This run uses the ASAP7 PDK with modified .lib files. The gates' delay, capacitance and power values were changed, so the results differ from those of the original ASAP7. The other PDK files (.lef, .gds, wire RC) are unchanged.

==> config.mk <==
export PLATFORM = asap7
export DESIGN_NAME = syn_sram_arb
export DESIGN_NICKNAME = d
export VERILOG_FILES = /design/src/rtl/syn_gpu_pkg.sv /design/src/rtl/syn_sram_arb_tag_fifo.sv /design/src/rtl/syn_sram_arb.sv
export SDC_FILE = /design/constraint.sdc
export NUM_CORES = 1
export LEC_CHECK = 0
export BUFFER_PORTS_ARGS = -buffer_cell BUFx2_ASAP7_75t_R
export CORE_MARGIN = 2.5
export CORE_UTILIZATION = 40
export CORNER = TC
export CTS_CLUSTER_DIAMETER = 5
export DETAILED_ROUTE_END_ITERATION = 10
export GPL_TIMING_DRIVEN = 1
export PLACE_DENSITY = 0.66
export SYNTH_ARGS = -nofsm -noshare
export SYNTH_HDL_FRONTEND = slang
export SYNTH_HIERARCHICAL = 1
export SYNTH_MINIMUM_KEEP_SIZE = 0
export SYNTH_SLANG_ARGS = --single-unit
export TC_NLDM_LIB_FILES = /design/modified/asap7sc7p5t_AO_RVT_TT_nldm_211120.lib /design/modified/asap7sc7p5t_INVBUF_RVT_TT_nldm_220122.lib /design/modified/asap7sc7p5t_OA_RVT_TT_nldm_211120.lib /design/modified/asap7sc7p5t_SIMPLE_RVT_TT_nldm_211120.lib /design/modified/asap7sc7p5t_SEQ_RVT_TT_nldm_220123.lib
==> constraint.sdc <==
# times in ps, capacitances in fF
create_clock -name clk_ir -period 1200 [get_ports clk_ir]
set_input_delay 240 -clock clk_ir [delete_from_list [all_inputs] [get_ports clk_ir]]
set_output_delay 240 -clock clk_ir [all_outputs]
set_load 10 [all_outputs]
==> src/rtl/syn_gpu_pkg.sv <==
// Types shared by the blocks on the SRAM side of the GPU/VGA core.
// It holds the SRAM widths, the read-source tag and the command layout.
package syn_gpu_pkg;

  localparam int SRAM_ADDR_W = 18;
  localparam int SRAM_DATA_W = 16;

  typedef enum logic {SRAM_SRC_VGA, SRAM_SRC_GPU} sram_src_t;

  typedef struct packed {
    logic                   we;
    logic [SRAM_ADDR_W-1:0] addr;
    logic [SRAM_DATA_W-1:0] wr_data;
  } sram_cmd_t;

endpackage

==> src/rtl/syn_sram_arb_tag_fifo.sv <==
// In-order FIFO of read-source tags: one entry per read the SRAM driver has accepted.
// The head entry says which requester gets the next returned word.
module syn_sram_arb_tag_fifo
  import syn_gpu_pkg::*;
#(
  parameter int DEPTH = 8
) (
  input  logic                    clk_ir,
  input  logic                    rst_sync,
  input  logic                    push,
  input  sram_src_t               push_src,
  input  logic                    pop,
  output sram_src_t               head_src,
  output logic                    full,
  output logic                    empty,
  output logic [$clog2(DEPTH):0]  count
);

  localparam int AW = $clog2(DEPTH);

  sram_src_t     mem [DEPTH];
  logic [AW-1:0] wr_ptr;
  logic [AW-1:0] rd_ptr;
  logic          push_ok;
  logic          pop_ok;

  assign full     = (count == (AW+1)'(DEPTH));
  assign empty    = (count == '0);
  assign push_ok  = push & ~full;
  assign pop_ok   = pop & ~empty;
  assign head_src = mem[rd_ptr];

  always_ff @(posedge clk_ir) begin
    if (rst_sync) begin
      wr_ptr <= '0;
      rd_ptr <= '0;
      count  <= '0;
    end else begin
      if (push_ok) begin
        mem[wr_ptr] <= push_src;
        wr_ptr      <= wr_ptr + 1'b1;
      end
      if (pop_ok) rd_ptr <= rd_ptr + 1'b1;
      case ({push_ok, pop_ok})
        2'b10:   count <= count + 1'b1;
        2'b01:   count <= count - 1'b1;
        default: count <= count;
      endcase
    end
  end

endmodule

==> src/rtl/syn_sram_arb.sv <==
// Arbiter for the single SRAM command port: VGA (read-only, fixed priority) and GPU (read/write).
// A wait counter forces one GPU grant after GPU_MAX_WAIT cycles, and a tag FIFO steers read data back.
module syn_sram_arb
  import syn_gpu_pkg::sram_src_t, syn_gpu_pkg::SRAM_SRC_VGA, syn_gpu_pkg::SRAM_SRC_GPU;
#(
  parameter int SRAM_ADDR_W   = 18,
  parameter int SRAM_DATA_W   = 16,
  parameter int RD_FIFO_DEPTH = 8,
  parameter int GPU_MAX_WAIT  = 16
) (
  input  logic                   clk_ir,
  input  logic                   rst_sync,
  input  logic                   vga_req,
  input  logic [SRAM_ADDR_W-1:0] vga_addr,
  output logic                   vga_ack,
  output logic                   vga_rd_valid,
  output logic [SRAM_DATA_W-1:0] vga_rd_data,
  input  logic                   gpu_req,
  input  logic                   gpu_we,
  input  logic [SRAM_ADDR_W-1:0] gpu_addr,
  input  logic [SRAM_DATA_W-1:0] gpu_wr_data,
  output logic                   gpu_ack,
  output logic                   gpu_rd_valid,
  output logic [SRAM_DATA_W-1:0] gpu_rd_data,
  output logic                   sram_req,
  output logic                   sram_we,
  output logic [SRAM_ADDR_W-1:0] sram_addr,
  output logic [SRAM_DATA_W-1:0] sram_wr_data,
  input  logic                   sram_ready,
  input  logic                   sram_rd_valid,
  input  logic [SRAM_DATA_W-1:0] sram_rd_data,
  output logic                   rd_err
);

  localparam int CNT_W  = $clog2(RD_FIFO_DEPTH) + 1;
  localparam int WAIT_W = $clog2(GPU_MAX_WAIT + 1);
  localparam logic [CNT_W-1:0]  DEPTH_C    = CNT_W'(RD_FIFO_DEPTH);
  localparam logic [WAIT_W-1:0] WAIT_MAX_C = WAIT_W'(GPU_MAX_WAIT);

  // Handshakes: a requester holds req and payload until ack, which pulses combinationally
  // in the grant cycle. On the driver side sram_req/payload hold until sram_ready is high.
  logic                   slot_valid;
  logic                   slot_we;
  logic [SRAM_ADDR_W-1:0] slot_addr;
  logic [SRAM_DATA_W-1:0] slot_wr_data;
  sram_src_t              slot_src;
  logic [WAIT_W-1:0]      wait_cnt;

  logic [CNT_W-1:0]       tag_count;
  logic                   tag_full;
  logic                   tag_empty;
  sram_src_t              tag_head;

  logic                   consume;
  logic                   slot_open;
  logic [CNT_W-1:0]       inflight;
  logic                   rd_room;
  logic                   vga_elig;
  logic                   gpu_elig;
  logic                   force_gpu;
  logic                   vga_win;
  logic                   gpu_win;
  logic                   tag_push;
  logic                   tag_pop;

  logic                   vga_rd_q;
  logic                   gpu_rd_q;
  logic [SRAM_DATA_W-1:0] rd_data_q;
  logic                   rd_err_q;

  assign consume   = slot_valid & sram_ready;
  assign slot_open = ~slot_valid | sram_ready;
  // Reads still sitting in the slot count against the FIFO so it can never overflow.
  assign inflight  = tag_count + CNT_W'(slot_valid & ~slot_we);
  assign rd_room   = (inflight < DEPTH_C);
  assign vga_elig  = ~rst_sync & vga_req & slot_open & rd_room;
  assign gpu_elig  = ~rst_sync & gpu_req & slot_open & (gpu_we | rd_room);
  assign force_gpu = (wait_cnt == WAIT_MAX_C);
  assign gpu_win   = gpu_elig & (~vga_elig | force_gpu);
  assign vga_win   = vga_elig & ~gpu_win;
  assign tag_push  = consume & ~slot_we & ~tag_full;
  assign tag_pop   = sram_rd_valid & ~tag_empty;

  assign vga_ack      = vga_win;
  assign gpu_ack      = gpu_win;
  assign sram_req     = slot_valid;
  assign sram_we      = slot_we;
  assign sram_addr    = slot_addr;
  assign sram_wr_data = slot_wr_data;
  assign vga_rd_valid = vga_rd_q;
  assign gpu_rd_valid = gpu_rd_q;
  assign vga_rd_data  = rd_data_q;
  assign gpu_rd_data  = rd_data_q;
  assign rd_err       = rd_err_q;

  syn_sram_arb_tag_fifo #(
    .DEPTH (RD_FIFO_DEPTH)
  ) u_tag_fifo (
    .clk_ir   (clk_ir),
    .rst_sync (rst_sync),
    .push     (tag_push),
    .push_src (slot_src),
    .pop      (tag_pop),
    .head_src (tag_head),
    .full     (tag_full),
    .empty    (tag_empty),
    .count    (tag_count)
  );

  always_ff @(posedge clk_ir) begin
    if (rst_sync) begin
      slot_valid   <= 1'b0;
      slot_we      <= 1'b0;
      slot_addr    <= '0;
      slot_wr_data <= '0;
      slot_src     <= SRAM_SRC_VGA;
      wait_cnt     <= '0;
      vga_rd_q     <= 1'b0;
      gpu_rd_q     <= 1'b0;
      rd_data_q    <= '0;
      rd_err_q     <= 1'b0;
    end else begin
      if (vga_win | gpu_win) begin
        slot_valid   <= 1'b1;
        slot_we      <= gpu_win & gpu_we;
        slot_addr    <= gpu_win ? gpu_addr : vga_addr;
        slot_wr_data <= gpu_win ? gpu_wr_data : '0;
        slot_src     <= gpu_win ? SRAM_SRC_GPU : SRAM_SRC_VGA;
      end else if (consume) begin
        slot_valid <= 1'b0;
      end

      if (!gpu_req || gpu_win) wait_cnt <= '0;
      else if (!force_gpu)     wait_cnt <= wait_cnt + 1'b1;

      vga_rd_q <= tag_pop & (tag_head == SRAM_SRC_VGA);
      gpu_rd_q <= tag_pop & (tag_head == SRAM_SRC_GPU);
      if (tag_pop) rd_data_q <= sram_rd_data;
      if (sram_rd_valid && tag_empty) rd_err_q <= 1'b1;
    end
  end

endmodule

==> asap7_excerpts/config.mk <==
# Some lines of asap7/config.mk
# A value set with ?= is a default, which the design's own settings replace.
export DONT_USE_CELLS          = *x1p*_ASAP7* *xp*_ASAP7*
export DONT_USE_CELLS          += SDF* ICG*
export PLACE_DENSITY ?= 0.60
export MIN_ROUTING_LAYER       ?= M2
export MIN_CLK_ROUTING_LAYER   ?= M4
export MAX_ROUTING_LAYER       ?= M7
==> asap7_excerpts/tech.lef <==
# Some lines of asap7/lef/asap7_tech_1x_201209.lef
LAYER M2
  TYPE ROUTING ;
  DIRECTION HORIZONTAL ;
  WIDTH 0.018 ;
  PITCH 0.045 0.036 ;
END M2
LAYER M3
  TYPE ROUTING ;
  DIRECTION VERTICAL ;
  PITCH 0.036 ;
  WIDTH 0.018 ;
END M3
LAYER M4
  TYPE ROUTING ;
  DIRECTION HORIZONTAL ;
  PITCH 0.048 ;
  WIDTH 0.024 ;
END M4
LAYER M5
  TYPE ROUTING ;
  DIRECTION VERTICAL ;
  PITCH 0.048 ;
  WIDTH 0.024 ;
END M5
LAYER M6
  TYPE ROUTING ;
  DIRECTION HORIZONTAL ;
  PITCH 0.064 ;
  WIDTH 0.032 ;
END M6
LAYER M7
  TYPE ROUTING ;
  DIRECTION VERTICAL ;
  PITCH 0.064 ;
  WIDTH 0.032 ;
  TYPE ROUTING ;
  DIRECTION VERTICAL ;
END M7
# Some lines of asap7/lef/asap7sc7p5t_28_R_1x_220121a.lef
SITE asap7sc7p5t
  CLASS CORE ;
  SIZE 0.054 BY 0.270 ;
END asap7sc7p5t
==> asap7_excerpts/setRC.tcl <==
# Some lines of asap7/setRC.tcl
# kohm/um and fF/um, for estimates until the routed wires are extracted.
set_layer_rc -layer M2 -resistance 4.62311E-02 -capacitance 1.84542E-01
set_layer_rc -layer M3 -resistance 3.63251E-02 -capacitance 1.53955E-01
set_layer_rc -layer M4 -resistance 2.03083E-02 -capacitance 1.89434E-01
set_layer_rc -layer M5 -resistance 1.93005E-02 -capacitance 1.71593E-01
set_layer_rc -layer M6 -resistance 1.18619E-02 -capacitance 1.76146E-01
set_layer_rc -layer M7 -resistance 1.25311E-02 -capacitance 1.47030E-01
set_wire_rc -signal -resistance 3.23151E-02 -capacitance 1.73323E-01
set_wire_rc -clock -resistance 5.13971E-02 -capacitance 1.44549E-01
==> asap7_excerpts/modified/cells.lib <==
/* Modified .lib (not the original ASAP7 values) */
/* Excerpt of the modified library that the flow read. It holds, for a selection of cell families,
   the type with the most instances after synthesis (run 1). Some cells of the worst setup path
   after synthesis (run 1) are included. Delay tables are given for some arcs of that path, cut to
   the rows and columns near its slews and loads. Of an arc's conditions, only those that set its
   delay on the path are kept. The other tables are samples, cut to their first index points. Units
   and nominal conditions, the same in each file, are given once. Everything else is left out. */
/* /design/modified/asap7sc7p5t_AO_RVT_TT_nldm_211120.lib (modified) */
library (asap7sc7p5t_AO_RVT_TT_nldm_211120) {
  delay_model : table_lookup;
  capacitive_load_unit (1,ff);
  leakage_power_unit : "1pW";
  time_unit : "1ps";
  voltage_unit : "1V";
  input_threshold_pct_fall : 50;
  input_threshold_pct_rise : 50;
  nom_voltage : 0.7;
  output_threshold_pct_fall : 50;
  output_threshold_pct_rise : 50;
  slew_lower_threshold_pct_fall : 10;
  slew_lower_threshold_pct_rise : 10;
  slew_upper_threshold_pct_fall : 90;
  slew_upper_threshold_pct_rise : 90;
  lu_table_template (delay_template_7x7_x1) {
    variable_1 : input_net_transition;
    variable_2 : total_output_net_capacitance;
  }
  cell (AOI21x1_ASAP7_75t_R) {
    area : 0.11664;
    leakage_power () {
      value : 114.263;
    }
    pin (Y) {
      direction : output;
      function : "(!A1 * !B) + (!A2 * !B)";
      timing () {
        related_pin : "A1";
        timing_sense : negative_unate;
        timing_type : combinational;
        cell_rise (delay_template_7x7_x1) {
          index_1 ("5, 10");
          index_2 ("0.36, 0.72");
          values ( \
            "11.8425, 14.0573", \
            "13.6502, 15.8439" \
          );
        }
      }
    }
    pin (A1) {
      direction : input;
      capacitance : 0.878891;
    }
    pin (A2) {
      direction : input;
      capacitance : 0.760998;
    }
    pin (B) {
      direction : input;
      capacitance : 0.896152;
    }
  }
}
/* /design/modified/asap7sc7p5t_INVBUF_RVT_TT_nldm_220122.lib (modified) */
library (asap7sc7p5t_INVBUF_RVT_TT_nldm_211120) {
  lu_table_template (delay_template_7x7_x1) {
    variable_1 : input_net_transition;
    variable_2 : total_output_net_capacitance;
  }
  power_lut_template (power_template_7x7_x1) {
    variable_1 : input_transition_time;
    variable_2 : total_output_net_capacitance;
  }
  cell (BUFx2_ASAP7_75t_R) {
    area : 0.0729;
    leakage_power () {
      value : 147.34;
    }
    pin (Y) {
      direction : output;
      function : "A";
      timing () {
        related_pin : "A";
        timing_sense : positive_unate;
        timing_type : combinational;
        cell_rise (delay_template_7x7_x1) {
          index_1 ("20, 40, 80");
          index_2 ("2.88, 5.76, 11.52");
          values ( \
            "29.5974, 36.5807, 49.9263", \
            "36.0064, 43.0626, 56.4652", \
            "44.6461, 51.7534, 65.2281" \
          );
        }
      }
      internal_power () {
        related_pin : "A";
        rise_power (power_template_7x7_x1) {
          index_1 ("5, 10");
          index_2 ("1.44, 2.88, 5.76");
          values ( \
            "0.196386, 0.205778, 0.214258", \
            "0.192267, 0.200879, 0.210483" \
          );
        }
      }
    }
    pin (A) {
      direction : input;
      capacitance : 0.523593;
    }
  }
  cell (INVx1_ASAP7_75t_R) {
    area : 0.04374;
    leakage_power () {
      value : 86.97;
    }
    pin (Y) {
      direction : output;
      function : "!A";
      timing () {
        related_pin : "A";
        timing_sense : negative_unate;
        timing_type : combinational;
        cell_rise (delay_template_7x7_x1) {
          index_1 ("5, 10");
          index_2 ("1.44, 2.88, 5.76");
          values ( \
            "13.2857, 21.0269, 36.4171", \
            "15.6815, 23.3724, 38.7963" \
          );
        }
      }
    }
    pin (A) {
      direction : input;
      capacitance : 0.706718;
    }
  }
}
/* /design/modified/asap7sc7p5t_OA_RVT_TT_nldm_211120.lib (modified) */
library (asap7sc7p5t_OA_RVT_TT_nldm_211120) {
  lu_table_template (delay_template_7x7_x1) {
    variable_1 : input_net_transition;
    variable_2 : total_output_net_capacitance;
  }
  power_lut_template (power_template_7x7_x1) {
    variable_1 : input_transition_time;
    variable_2 : total_output_net_capacitance;
  }
  cell (OA211x2_ASAP7_75t_R) {
    area : 0.11664;
    leakage_power () {
      value : 253.514;
    }
    pin (Y) {
      direction : output;
      function : "(A1 * B * C) + (A2 * B * C)";
      internal_power () {
        related_pin : "C";
        when : "(!A1 * A2 * B)";
        rise_power (power_template_7x7_x1) {
          index_1 ("5, 10");
          index_2 ("1.44, 2.88");
          values ( \
            "0.156908, 0.162062", \
            "0.155264, 0.160534" \
          );
        }
      }
    }
    pin (A1) {
      direction : input;
      capacitance : 0.42464;
    }
    pin (A2) {
      direction : input;
      capacitance : 0.44971;
    }
    pin (B) {
      direction : input;
      capacitance : 0.342616;
    }
    pin (C) {
      direction : input;
      capacitance : 0.351875;
    }
  }
  cell (OA21x2_ASAP7_75t_R) {
    area : 0.10206;
    pin (Y) {
      direction : output;
      function : "(A1 * B) + (A2 * B)";
      timing () {
        related_pin : "B";
        timing_sense : positive_unate;
        timing_type : combinational;
        when : "(A1 * !A2)";
        cell_fall (delay_template_7x7_x1) {
          index_1 ("10, 20, 40");
          index_2 ("2.88, 5.76, 11.52");
          values ( \
            "21.912, 27.1162, 36.8993", \
            "25.5453, 30.7699, 40.4913", \
            "31.8078, 37.1249, 46.8545" \
          );
        }
      }
    }
    pin (A1) {
      direction : input;
      capacitance : 0.482575;
    }
    pin (A2) {
      direction : input;
      capacitance : 0.508855;
    }
    pin (B) {
      direction : input;
      capacitance : 0.498209;
    }
  }
}
/* /design/modified/asap7sc7p5t_SIMPLE_RVT_TT_nldm_211120.lib (modified) */
library (asap7sc7p5t_SIMPLE_RVT_TT_nldm_211120) {
  lu_table_template (delay_template_7x7_x1) {
    variable_1 : input_net_transition;
    variable_2 : total_output_net_capacitance;
  }
  cell (AND2x2_ASAP7_75t_R) {
    area : 0.08748;
    leakage_power () {
      value : 146.79;
    }
    pin (Y) {
      direction : output;
      function : "(A * B)";
    }
    pin (A) {
      direction : input;
      capacitance : 0.434993;
    }
    pin (B) {
      direction : input;
      capacitance : 0.47369;
    }
  }
  cell (AND3x1_ASAP7_75t_R) {
    area : 0.08748;
    pin (Y) {
      direction : output;
      function : "(A * B * C)";
      timing () {
        related_pin : "C";
        timing_sense : positive_unate;
        timing_type : combinational;
        cell_rise (delay_template_7x7_x1) {
          index_1 ("20, 40");
          index_2 ("5.76, 11.52");
          values ( \
            "76.3547, 112.707", \
            "81.359, 117.752" \
          );
        }
      }
    }
    pin (A) {
      direction : input;
      capacitance : 0.53078;
    }
    pin (B) {
      direction : input;
      capacitance : 0.497714;
    }
    pin (C) {
      direction : input;
      capacitance : 0.497061;
    }
  }
  cell (FAx1_ASAP7_75t_R) {
    area : 0.20412;
    leakage_power () {
      value : 229.164;
    }
    pin (CON) {
      direction : output;
      function : "(!A * !B) + (!A * !CI) + (!B * !CI)";
      timing () {
        related_pin : "A";
        timing_sense : negative_unate;
        timing_type : combinational;
        cell_rise (delay_template_7x7_x1) {
          index_1 ("5, 10");
          index_2 ("0.72, 1.44, 2.88");
          values ( \
            "22.538, 29.1494, 42.3", \
            "24.4153, 31.0899, 44.2243" \
          );
        }
      }
    }
    pin (SN) {
      direction : output;
      function : "(A * B * !CI) + (A * !B * CI) + (!A * B * CI) + (!A * !B * !CI)";
    }
    pin (A) {
      direction : input;
      capacitance : 1.73561;
    }
    pin (B) {
      direction : input;
      capacitance : 1.89687;
    }
    pin (CI) {
      direction : input;
      capacitance : 1.41974;
    }
  }
  cell (NAND2x1_ASAP7_75t_R) {
    area : 0.08748;
    leakage_power () {
      value : 116.781;
    }
    pin (Y) {
      direction : output;
      function : "(!A) + (!B)";
      timing () {
        related_pin : "B";
        timing_sense : negative_unate;
        timing_type : combinational;
        cell_fall (delay_template_7x7_x1) {
          index_1 ("10, 20, 40, 80");
          index_2 ("0.72, 1.44");
          values ( \
            "9.36529, 11.8157", \
            "11.7482, 15.0751", \
            "14.8393, 19.4341", \
            "18.3783, 24.5961" \
          );
        }
      }
    }
    pin (A) {
      direction : input;
      capacitance : 0.782245;
    }
    pin (B) {
      direction : input;
      capacitance : 0.782361;
    }
  }
  cell (NOR2x1_ASAP7_75t_R) {
    area : 0.08748;
    leakage_power () {
      value : 77.9597;
    }
    pin (Y) {
      direction : output;
      function : "(!A * !B)";
      timing () {
        related_pin : "A";
        timing_sense : negative_unate;
        timing_type : combinational;
        cell_rise (delay_template_7x7_x1) {
          index_1 ("5, 10");
          index_2 ("0.72, 1.44, 2.88");
          values ( \
            "9.68598, 12.614, 18.3823", \
            "11.2552, 14.2064, 20.0046" \
          );
        }
      }
    }
    pin (A) {
      direction : input;
      capacitance : 0.871183;
    }
    pin (B) {
      direction : input;
      capacitance : 0.884947;
    }
  }
  cell (OR3x1_ASAP7_75t_R) {
    area : 0.08748;
    leakage_power () {
      value : 98.7865;
    }
    pin (Y) {
      direction : output;
      function : "(A) + (B) + (C)";
    }
    pin (A) {
      direction : input;
      capacitance : 0.585594;
    }
    pin (B) {
      direction : input;
      capacitance : 0.547531;
    }
    pin (C) {
      direction : input;
      capacitance : 0.547815;
    }
  }
  cell (OR5x1_ASAP7_75t_R) {
    area : 0.11664;
    pin (Y) {
      direction : output;
      function : "(A) + (B) + (C) + (D) + (E)";
      timing () {
        related_pin : "E";
        timing_sense : positive_unate;
        timing_type : combinational;
        cell_fall (delay_template_7x7_x1) {
          index_1 ("10, 20");
          index_2 ("0.72, 1.44, 2.88");
          values ( \
            "41.8771, 45.9459, 52.5032", \
            "43.5733, 47.6468, 54.1987" \
          );
        }
      }
    }
    pin (A) {
      direction : input;
      capacitance : 0.511494;
    }
    pin (B) {
      direction : input;
      capacitance : 0.46497;
    }
    pin (C) {
      direction : input;
      capacitance : 0.463326;
    }
    pin (D) {
      direction : input;
      capacitance : 0.46395;
    }
    pin (E) {
      direction : input;
      capacitance : 0.500885;
    }
  }
  cell (XNOR2x2_ASAP7_75t_R) {
    area : 0.16038;
    leakage_power () {
      value : 210.518;
    }
    pin (Y) {
      direction : output;
      function : "(A * B) + (!A * !B)";
      timing () {
        related_pin : "A";
        timing_sense : positive_unate;
        timing_type : combinational;
        when : "B";
        cell_rise (delay_template_7x7_x1) {
          index_1 ("5, 10, 20");
          index_2 ("1.44, 2.88");
          values ( \
            "27.9301, 32.6437", \
            "29.4028, 34.1157", \
            "32.2701, 36.9675" \
          );
        }
      }
    }
    pin (A) {
      direction : input;
      capacitance : 1.05047;
    }
    pin (B) {
      direction : input;
      capacitance : 1.01558;
    }
  }
}
/* /design/modified/asap7sc7p5t_SEQ_RVT_TT_nldm_220123.lib (modified) */
library (asap7sc7p5t_SEQ_RVT_TT_nldm_220123) {
  lu_table_template (delay_template_7x7) {
    variable_1 : input_net_transition;
    variable_2 : total_output_net_capacitance;
  }
  power_lut_template (passive_power_template_7x1) {
    variable_1 : input_transition_time;
  }
  cell (DFFHQNx1_ASAP7_75t_R) {
    area : 0.2916;
    leakage_power () {
      value : 369.877;
    }
    pin (QN) {
      direction : output;
      function : "IQN";
      timing () {
        related_pin : "CLK";
        timing_sense : non_unate;
        timing_type : rising_edge;
        cell_rise (delay_template_7x7) {
          index_1 ("5, 10");
          index_2 ("0.72, 1.44, 2.88");
          values ( \
            "41.7282, 46.0651, 53.1285", \
            "43.2641, 47.6058, 54.6707" \
          );
        }
      }
    }
    pin (CLK) {
      direction : input;
      capacitance : 0.427262;
      internal_power () {
        when : "(!D * !QN)";
        fall_power (passive_power_template_7x1) {
          index_1 ("5, 10, 20");
          values ( \
            "0.659913, 0.655966, 0.649182" \
          );
        }
      }
    }
    pin (D) {
      direction : input;
      capacitance : 0.50294;
    }
    ff (IQN,IQNN) {
      clocked_on : "CLK";
      next_state : "!D";
    }
  }
}
# results with the modified .lib
# After elaboration in Yosys (flattened, before gate mapping)
# Memory sizes are Yosys's and may differ from the RTL's. A register that Yosys moved wholly into a read port is not among the register bits.
# Cells that the tools add are included.
[op_classes]
bitwise_logic = 31
n_eq_ne = 4
order_cmp = 1
n_addsub = 6
n_mux = 11
reduce_logical = 7
[op_table]
columns = ["op", "n"]
rows = [
  ["$mux W18", 1],
  ["$and A1 B1 Y1", 17],
  ["$mux W16", 1],
  ["$not A1 Y1", 8],
  ["$pmux W4 S2", 1],
  ["$add A3 B1 Y3 const B", 2],
  ["$mux W1", 6],
  ["$mux W3", 2],
  ["$add A5 B1 Y5 const B", 1],
  ["$eq A5 B5 Y1 const B", 1],
  ["$add A4 B1 Y4 const B", 1],
  ["$add A4 B4 Y4", 1],
  ["$and A1 B4 Y4", 1],
  ["$eq A4 B4 Y1 const B", 1],
  ["$logic_not A4 Y1", 1],
  ["$lt A4 B4 Y1 const B", 1],
  ["$not A1 Y4", 1],
  ["$or A1 B1 Y1", 4],
  ["$reduce_bool A2 Y1", 2],
  ["$sub A4 B1 Y4 const B", 1],
  ["$eq A2 B1 Y1 const B", 1],
  ["$eq A2 B2 Y1 const B", 1],
  ["$reduce_or A2 Y1", 1],
  ["$logic_and A1 B1 Y1", 1],
  ["other kinds (2)", 2],
]
[totals]
elab_cells = 74
in_bits = 75
register_bits = 71
memories = 1
ramBits = 8
out_inout_bits = 73
[memory_table]
columns = ["name", "depth", "word_bits", "rd", "rd_clocked_by_memory_dff", "write_ports", "line", "rtl"]
rows = [
  ["u_tag_fifo.mem", 8, 1, 1, 1, 1, "syn_sram_arb_tag_fifo.sv:21", "sram_src_t mem [DEPTH];"],
]

# Logic depth before layout (Yosys ltp)
# Gate-level depths: netlist (run 1).
[logic_depth]
ltp_word = 12
depth_mapped = 13
mapped_depth_nobuf = 12

# Modules after synthesis
# Netlist (run 1), hierarchy kept.
[modules_own_cells]
columns = ["module", "area_per_inst_um2", "cells_each", "instances", "seq_area_each_um2"]
rows = [
  ["syn_sram_arb", 45.854, 375, 1, 17.788],
  ["syn_sram_arb_tag_fifo", 15.674, 126, 1, 6.124],
]

# Worst setup path before layout (run 1)
# No wires, ideal clock.
[synth_path]
path_kind = "input to output"
start = "in rst_sync"
end = "out vga_ack"
path_stages = 7
setup_slack_ps = 455.7
path_buffers = 1
arrival_time_ps = 504.3
required_ps = 960.0
path_cell_list = "INVx1 > NAND2x1 > OR5x1 > OA21x2 > NAND2x2 > BUFx2 > AND3x1"
[synth_via]
elab_chain_len = 9
elab_cells_between_ends = 12
classes_between = "bitwise: 12"
[synth_rtl]
columns = ["element", "line", "rtl"]
rows = [
  ["start, declared", "syn_sram_arb.sv:12", "input logic rst_sync,"],
  ["$not A1 Y1 (*)", "syn_sram_arb.sv:76, syn_sram_arb.sv:77", ""],
  ["$and A1 B1 Y1 (3 in a row)", "syn_sram_arb.sv:76", "assign vga_elig = ~rst_sync & vga_req & slot_open & rd_room;"],
  ["$not A1 Y1", "syn_sram_arb.sv:79", "assign gpu_win = gpu_elig & (~vga_elig | force_gpu);"],
  ["$or A1 B1 Y1", "syn_sram_arb.sv:79", ""],
  ["$and A1 B1 Y1", "syn_sram_arb.sv:79", ""],
  ["$not A1 Y1", "syn_sram_arb.sv:80", "assign vga_win = vga_elig & ~gpu_win;"],
  ["$and A1 B1 Y1 (*)", "syn_sram_arb.sv:80", ""],
  ["end, declared", "syn_sram_arb.sv:15", "output logic vga_ack,"],
]
# Every way passes the cells marked *; elsewhere a longest branch is shown, timed or not.

# Final worst setup path (run 1)
[layout_path]
start = "in rst_sync"
end = "out gpu_ack"
[layout_via]
elab_chain_len = 7
elab_cells_between_ends = 10
classes_between = "bitwise: 10"
[layout_rtl]
columns = ["element", "line", "rtl"]
rows = [
  ["$not A1 Y1 (*)", "syn_sram_arb.sv:76, syn_sram_arb.sv:77", ""],
  ["$and A1 B1 Y1 (3 in a row)", "syn_sram_arb.sv:76", ""],
  ["$not A1 Y1", "syn_sram_arb.sv:79", ""],
  ["$or A1 B1 Y1", "syn_sram_arb.sv:79", ""],
  ["$and A1 B1 Y1 (*)", "syn_sram_arb.sv:79", ""],
  ["end, declared", "syn_sram_arb.sv:22", "output logic gpu_ack,"],
]
# Marked as above.

# Use of the excerpt's cells after synthesis (run 1)
[synth_cell_usage]
columns = ["lib_cell", "n", "area_um2"]
rows = [
  ["DFFHQNx1", 82, 23.911],
  ["INVx1", 82, 3.587],
  ["BUFx2", 58, 4.228],
  ["OA211x2", 39, 4.549],
  ["OR3x1", 32, 2.799],
  ["AND2x2", 31, 2.712],
  ["AOI21x1", 21, 2.449],
  ["AND3x1", 14, 1.225],
  ["NAND2x1", 11, 0.962],
  ["XNOR2x2", 7, 1.123],
  ["NOR2x1", 4, 0.350],
  ["FAx1", 1, 0.204],
  ["OR5x1", 1, 0.117],
  ["OA21x2", 1, 0.102],
  ["other types (23)", 117, 13.209],
  ["all cells", 501, 61.528],
]

# Cell delays on the worst setup path before layout (run 1)
# No wires, ideal clock.
[synth_launch]
path_kind = "input to output"
input_arrival_ps = 240.0
[synth_arcs]
columns = ["lib_cell", "arc", "edge_in_out", "input_slew_ps", "fanout", "load_cap_fF", "arc_delay_ps"]
rows = [
  ["INVx1", "A to Y", "fall to rise", 0.0, 3, 1.83, 13.0],
  ["NAND2x1", "B to Y", "rise to fall", 24.1, 1, 0.50, 11.3],
  ["OR5x1", "E to Y", "fall to fall", 12.7, 1, 0.49, 41.0],
  ["OA21x2", "B to Y", "fall to fall", 13.0, 9, 4.68, 26.3],
  ["NAND2x2", "B to Y", "fall to rise", 22.4, 7, 5.39, 26.3],
  ["BUFx2", "A to Y", "rise to rise", 37.8, 10, 5.04, 40.6],
  ["AND3x1", "C to Y", "rise to rise", 30.6, 1, 10.00, 105.8],
]
[synth_path_end]
arrival_time_ps = 504.3
required_ps = 960.0
setup_slack_ps = 455.7

# results with the modified .lib
==> results of run 1 <==
[power breakdown]
group / switching [mW] / total, mW / internal (mW) / leakage (nW)
Combinational: 0.0470 / 0.0755 / 0.0285 / 49.4
Sequential: 0.00325 / 0.107 / 0.103 / 29.4
Clock: 0.0252 / 0.0440 / 0.0188 / 1.73
[cell usage in the layout (no fill, tap or decap), types with 2 or more instances in the layout]
cell type and n:
BUFx2 150, INVx1 82, DFFHQNx1 82, OA211x2 39, OR3x1 32, AND2x2 31
OR2x2 21, AOI21x1 21, AO21x1 20, AO32x1 17, AND3x1 14, NAND2x1 11
AND4x1 11, BUFx4 9, AO21x2 8, XNOR2x2 7, NOR2x1 4, INVx2 3
XOR2x2 3, OAI21x1 2, INVx3 2, BUFx3 2
[state kept, by name, summed over array words and instances (netlist names), named ones only]
name and flops:
wait_cnt 5, u_tag_fifo/wr_ptr 3, sram_addr 18, sram_wr_data 16, u_tag_fifo/mem 8, u_tag_fifo/count 4, sram_we 1, gpu_rd_valid 1
sram_req 1, rd_err 1, u_tag_fifo/rd_ptr 3, gpu_rd_data 16, slot_src 1, vga_rd_valid 1
[area by class of cell]
cell class                      instances  share of cell area (%)
Inverter                               85                    5.49
Multi-Input combinational cell        255                    38.4
Clock inverter                          3                   0.296
Tap cell                               90                    3.80
Timing Repair Buffer                  149                    15.8
Sequential cell                        82                    34.6
Clock buffer                           12                    1.65
[final timing paths]
path | depth (start not counted) | to | startpoint
hold / removal | 2 | slot_src | slot_src
setup reg to reg | 12 | u_tag_fifo/count[2] | u_tag_fifo/count[1]
hold reg to reg | 2 | slot_src | slot_src
setup / recovery | 6 | gpu_ack | rst_sync
[kinds of logic (layout without fill, tap and decap cells)]
family | count (synthesis) | count (layout) | synth area share (%)
compound gates | 112 | 112 | 20.4
xor+xnor | 11 | 11 | 2.89
fa+ha+maj | 1 | 1 | 0.332
buf+inv | 164 | 249 | 18.1
flops | 82 | 82 | 38.9
simple gates | 131 | 131 | 19.4
[worst reg2reg max path, stage by stage (launching register included)]
cell and delay [ps]:
DFFHQNx1 59, AND4x1 85, INVx1 87, NAND2x1 111, INVx1 62, INVx1 52, NOR2x2 27, AND2x2 47
FAx1 34, NAND2x1 16, OA33x2 39, XNOR2x2 37, AND2x2 31
[per-stage QoR]
step                std cells  setup WS (ps)  total power [mW]
floorplan                 501            456             0.181
global placement          661            210             0.186
detailed placement        661            201             0.187
CTS                       676            199             0.228
global route              676            154             0.233
finish                    676            192             0.226
[metal layers]
layer,GRT usage (%),vias to the layer above,wire length [µm],part of all wire (%)
M2,10.4,2173,480,34
M5,2.84,0,119,8.4
M6,0,0,0,0
M4,5.23,95,250,18
M1,-,1769,-,-
M7,0,-,0,0
M3,9.35,277,571,40
==> run_results.csv, run 1 <==
group,metric,value,unit
sta,hold_viol_final,0,
placed_design,dpl.hpwl,1.13,mm
run_status,status,"finished clean",
clock_tree,clock-sinks,82,
critical_path,crit_top_cell,"BUFx2",
sta,maxSlewHeadroom,36.7,%
finish,register_area,23.9,µm²
drt,dr.pass1.iters,4,
placed_design,place.port_buffers,147,
critical_path,cp-start-kind,"input port",
clock_tree,clk_latency,75,ps
drt,viasPerCell,6.38,
logic_synthesis,synth-seq-area-share,38.9,%
global_route,grt_pass1_vias,4068,
finish,fin_area,69.0,µm²
critical_path,cpMaxStageDelayCell,"AND3x1",
critical_path,crit_type,"in -> out",
sta,maxSlewViolCount,0,
drt,num_vias,4314,
sta,fin_tns_setup,0,ps
drt,ant_nets,0,
clock_tree,cts.path.max_buffers,2,
sta,clock.fmax,0.992,GHz
critical_path,cp_cell_sequence,"BUFx2 > INVx1 > AND3x1 > NAND2x2 > INVx4 > BUFx2",
critical_path,end_kind,"output pin",
drt,drcViolationCount,0,
floorplanning,start_util,41.1,%
drt,wl,1.42,mm
logic_synthesis,syn_area,61.5,µm²
finish,final_util,46.2,%
logic_synthesis,syn_inst,501,
finish,fill_cells,775,
placed_design,place_area,67.7,µm²
logic_synthesis,yosys_warnings,33,
finish,n_antenna_cell,0,
logic_synthesis,synth-seq-cells,82,
finish,syn_to_final_growth,12.2,%
critical_path,rrSetupSlack,503,ps
logic_synthesis,yosys-top-cells-count,"DFFHQNx1 (82), INVx1 (82), BUFx2 (58)",
floorplanning,rows,45,
sta,clock_skew,4.90,ps
critical_path,crit_fanout,25,
logic_synthesis,yosysTopAreaCell,"DFFHQNx1",
logic_synthesis,synth_top_area_share,38.9,%
finish,num-nets-final,658,
drt,drt-initial-drc-count,124,
global_route,grt_pass1_wl,2.15,mm
flow_run,maxCapViolCount,0,
hold_path,hold_class,"reg -> reg",
logic_synthesis,syn_nets,577,
clock_tree,cts_resized,0,
sta,setup_violations,0,
sta,worst_slew_pin_slew,202,ps
logic_synthesis,async_flop_share,0,%
critical_path,path_buf_inv,4,
clock_tree,cts_setup_buffers,0,
floorplanning,die_w,17.4,µm
drt,avgRoutedWirePerCell,2.10,µm
critical_path,crit_family,"buffers and inverters",
logic_synthesis,synthFlopType,"DFFHQNx1",
floorplanning,io_pins,148,
logic_synthesis,yosys.cell_types.count,37,
global_route,grt_util_all_layers,5.59,%
floorplanning,core_area,150,µm²
clock_tree,tritoncts,"built",
clock_tree,cts_root_buffer,"BUFx4",
clock_tree,htreeDepth,3,
pwr,total_leakage_power,80.5,nW
critical_path,crit_path_max_incr_delay,112,ps
placed_design,gp_congestion,0.540,
pwr,peakVddDrop,0.691,mV
floorplanning,dieHeight,17.4,µm
finish,multiInputGateArea,26.5,µm²
sta,hold_ws,74.6,ps
logic_synthesis,ys_top_cells_by_area,"DFFHQNx1 (39%), OA211x2 (7.4%), BUFx2 (6.9%)",
clock_tree,cts.reportedPaths.clkPinSlew,26,ps
sta,period_share,84.0,%
critical_path,cp.arrival,768,ps
floorplanning,die-area,303,µm²
clock_tree,numCtsBuffers,9,
pwr,p_per_area,3280,nW/µm²
logic_synthesis,avgSynthCellArea,0.123,µm²
clock_tree,hold_buffers,0,
critical_path,cp.required,960,ps
global_route,overflow,0,
global_route,grt_max_degree,73,
sta,period_needed,1008,ps
sta,rsz0062_at_grt,"false",
finish,drive_gt1_share,48.1,%
Power figures use the tool's default switching activity.
==> run 2, diff against run 1 <==
==> constraint.sdc (replaced) <==
# times in ps, capacitances in fF
create_clock -name clk_ir -period 1030 [get_ports clk_ir]
set_input_delay 206 -clock clk_ir [delete_from_list [all_inputs] [get_ports clk_ir]]
set_output_delay 206 -clock clk_ir [all_outputs]
set_load 10 [all_outputs]
# results with the modified .lib
==> run 2 against run 1 <==
Net effect:
- sequential power up 16%
- clock power up 25%
- combinational power up 16%
- worst hold slack worse by 0.46 ps
- sequential cell count unchanged
- via count up 0.70%
- register-to-register slack worse by 160 ps
==> run_results.csv, run 2 (synthesized netlist as in run 1, its figures left out) <==
group,metric,value,unit
run_status,status,"finished clean",
sta,fin_tns_setup,0,ps
placed_design,dpl.hpwl,1.13,mm
floorplanning,rows,45,
drt,avgRoutedWirePerCell,2.11,µm
sta,hold_viol_final,0,
finish,n_antenna_cell,0,
global_route,grt_pass1_wl,2.19,mm
sta,period_needed,943,ps
sta,clock.fmax,1.06,GHz
drt,drcViolationCount,0,
drt,wl_m3,569,µm
drt,ant_nets,0,
drt,wl,1.43,mm
critical_path,cp.required,824,ps
clock_tree,cts_setup_buffers,0,
critical_path,cp.arrival,737,ps
clock_tree,htreeDepth,3,
flow_run,maxCapViolCount,0,
sta,worst_slew_pin_slew,189,ps
global_route,overflow,0,
sta,maxSlewViolCount,0,
clock_tree,clk_latency,75,ps
placed_design,pre_cts_ws,97.0,ps
drt,wl_m2,484,µm
pwr,seqPwrFrac,46.5,%
global_route,grt_max_degree,61,
sta,finalWorstSetupSlack,87.3,ps
critical_path,cp-start-kind,"input port",
floorplanning,io_pins,148,
pwr,switching_share,33.2,%
clock_tree,cts.path.max_buffers,2,
pwr,power_switching,0.0888,mW
sta,rsz0062_at_grt,"false",
sta,maxSlewHeadroom,41.0,%
finish,largest_reg_flops,18,
clock_tree,cts.reportedPaths.clkPinSlew,27,ps
pwr,total_leakage_power,80.9,nW
critical_path,crit_fanout,25,
placed_design,place.port_buffers,147,
drt,drt-initial-drc-count,138,
finish,num-nets-final,658,
finish,drive_gt1_share,48.2,%
finish,syn_to_final_growth,12.5,%
floorplanning,dieHeight,17.4,µm
finish,final_common_cell,"BUFx2",
pwr,power_frac_comb,32.9,%
hold_path,hold_class,"reg -> reg",
sta,period_share,91.5,%
sta,clock_skew,4.68,ps
placed_design,gp_congestion,0.540,
global_route,grt_pass1_vias,4092,
drt,m4_length,251,µm
pwr,clock_power_share,20.6,%
floorplanning,die-area,303,µm²
pwr,peakVddDrop,0.771,mV
pwr,p_per_area,3860,nW/µm²
clock_tree,tritoncts,"built",
sta,setup_violations,0,
floorplanning,die_w,17.4,µm
global_route,grt_util_all_layers,5.67,%
critical_path,crit_type,"in -> out",
clock_tree,hold_buffers,0,
clock_tree,cts_root_buffer,"BUFx4",
drt,num_vias,4344,
floorplanning,core_area,150,µm²
clock_tree,cts_resized,0,
drt,viasPerCell,6.42,
clock_tree,clock-sinks,82,
critical_path,end_kind,"output pin",
clock_tree,numCtsBuffers,9,
finish,final_cell_mix,"BUFx2 (149), INVx1 (82), DFFHQNx1 (82)",
floorplanning,start_util,41.1,%
drt,dr.pass1.iters,4,
pwr,p_int,0.178,mW
run 2: power groups by stage:
stage	combinational [mW]	clock, mW	sequential [mW]
CTS	0.0886	0.0566	0.124
detailed placement	0.0884	0	0.129
global route	0.0912	0.0598	0.125
floorplan	0.0823	0	0.129
finish	0.0879	0.0551	0.124
global placement	0.0881	0	0.129
run 2: path summary, 6_finish.rpt:
kind | slack, ps | cells past startpoint | from | endpoint
worst max-delay path | 87 | 6 | rst_sync | gpu_ack
worst min-delay path | 74 | 2 | slot_src | slot_src
worst max register to register | 342 | 12 | u_tag_fifo/count[1] | u_tag_fifo/count[2]
worst min register to register | 74 | 2 | slot_src | slot_src
run 2: through the flow:
step / power [mW] / cell area, µm² / std cells / utilization [%] / hold WS, ps
CTS: 0.269 / 69.2 / 677 / 46.3 / 74.6
finish: 0.267 / 69.2 / 677 / 46.3 / 74.2
global route: 0.276 / 69.2 / 677 / 46.3 / 77.9
floorplan: 0.211 / 61.5 / 501 / - / 70.8
detailed placement: 0.217 / 67.7 / 661 / 45.3 / 74.5
global placement: 0.217 / 67.7 / 661 / 45.3 / 72.8
run 2: worst max-delay path, stage by stage:
cell     delay (ps)
BUFx2            68
INVx1           103
AND3x1          113
NAND2x2         100
INVx4            60
BUFx2            63
run 2: area by class of cell:
cell class / count / area, µm²
fillers: 780 / 80.4
multi-input cells: 255 / 26.5
flip-flops and latches: 82 / 23.9
well taps: 90 / 2.62
repair buffers: 149 / 10.9
clock inverters: 4 / 0.292
inverters: 85 / 3.79
clock buffers: 12 / 1.24
run 2: routing by layer:
| metal | track usage, % | up-vias | share of wire, % |
|---|---|---|---|
| M1 | - | 1768 | - |
| M2 | 10.9 | 2214 | 34 |
| M3 | 9.22 | 270 | 40 |
| M4 | 5.19 | 92 | 18 |
| M5 | 2.99 | 0 | 8.6 |
| M6 | 0 | 0 | 0 |
| M7 | 0 | - | 0 |
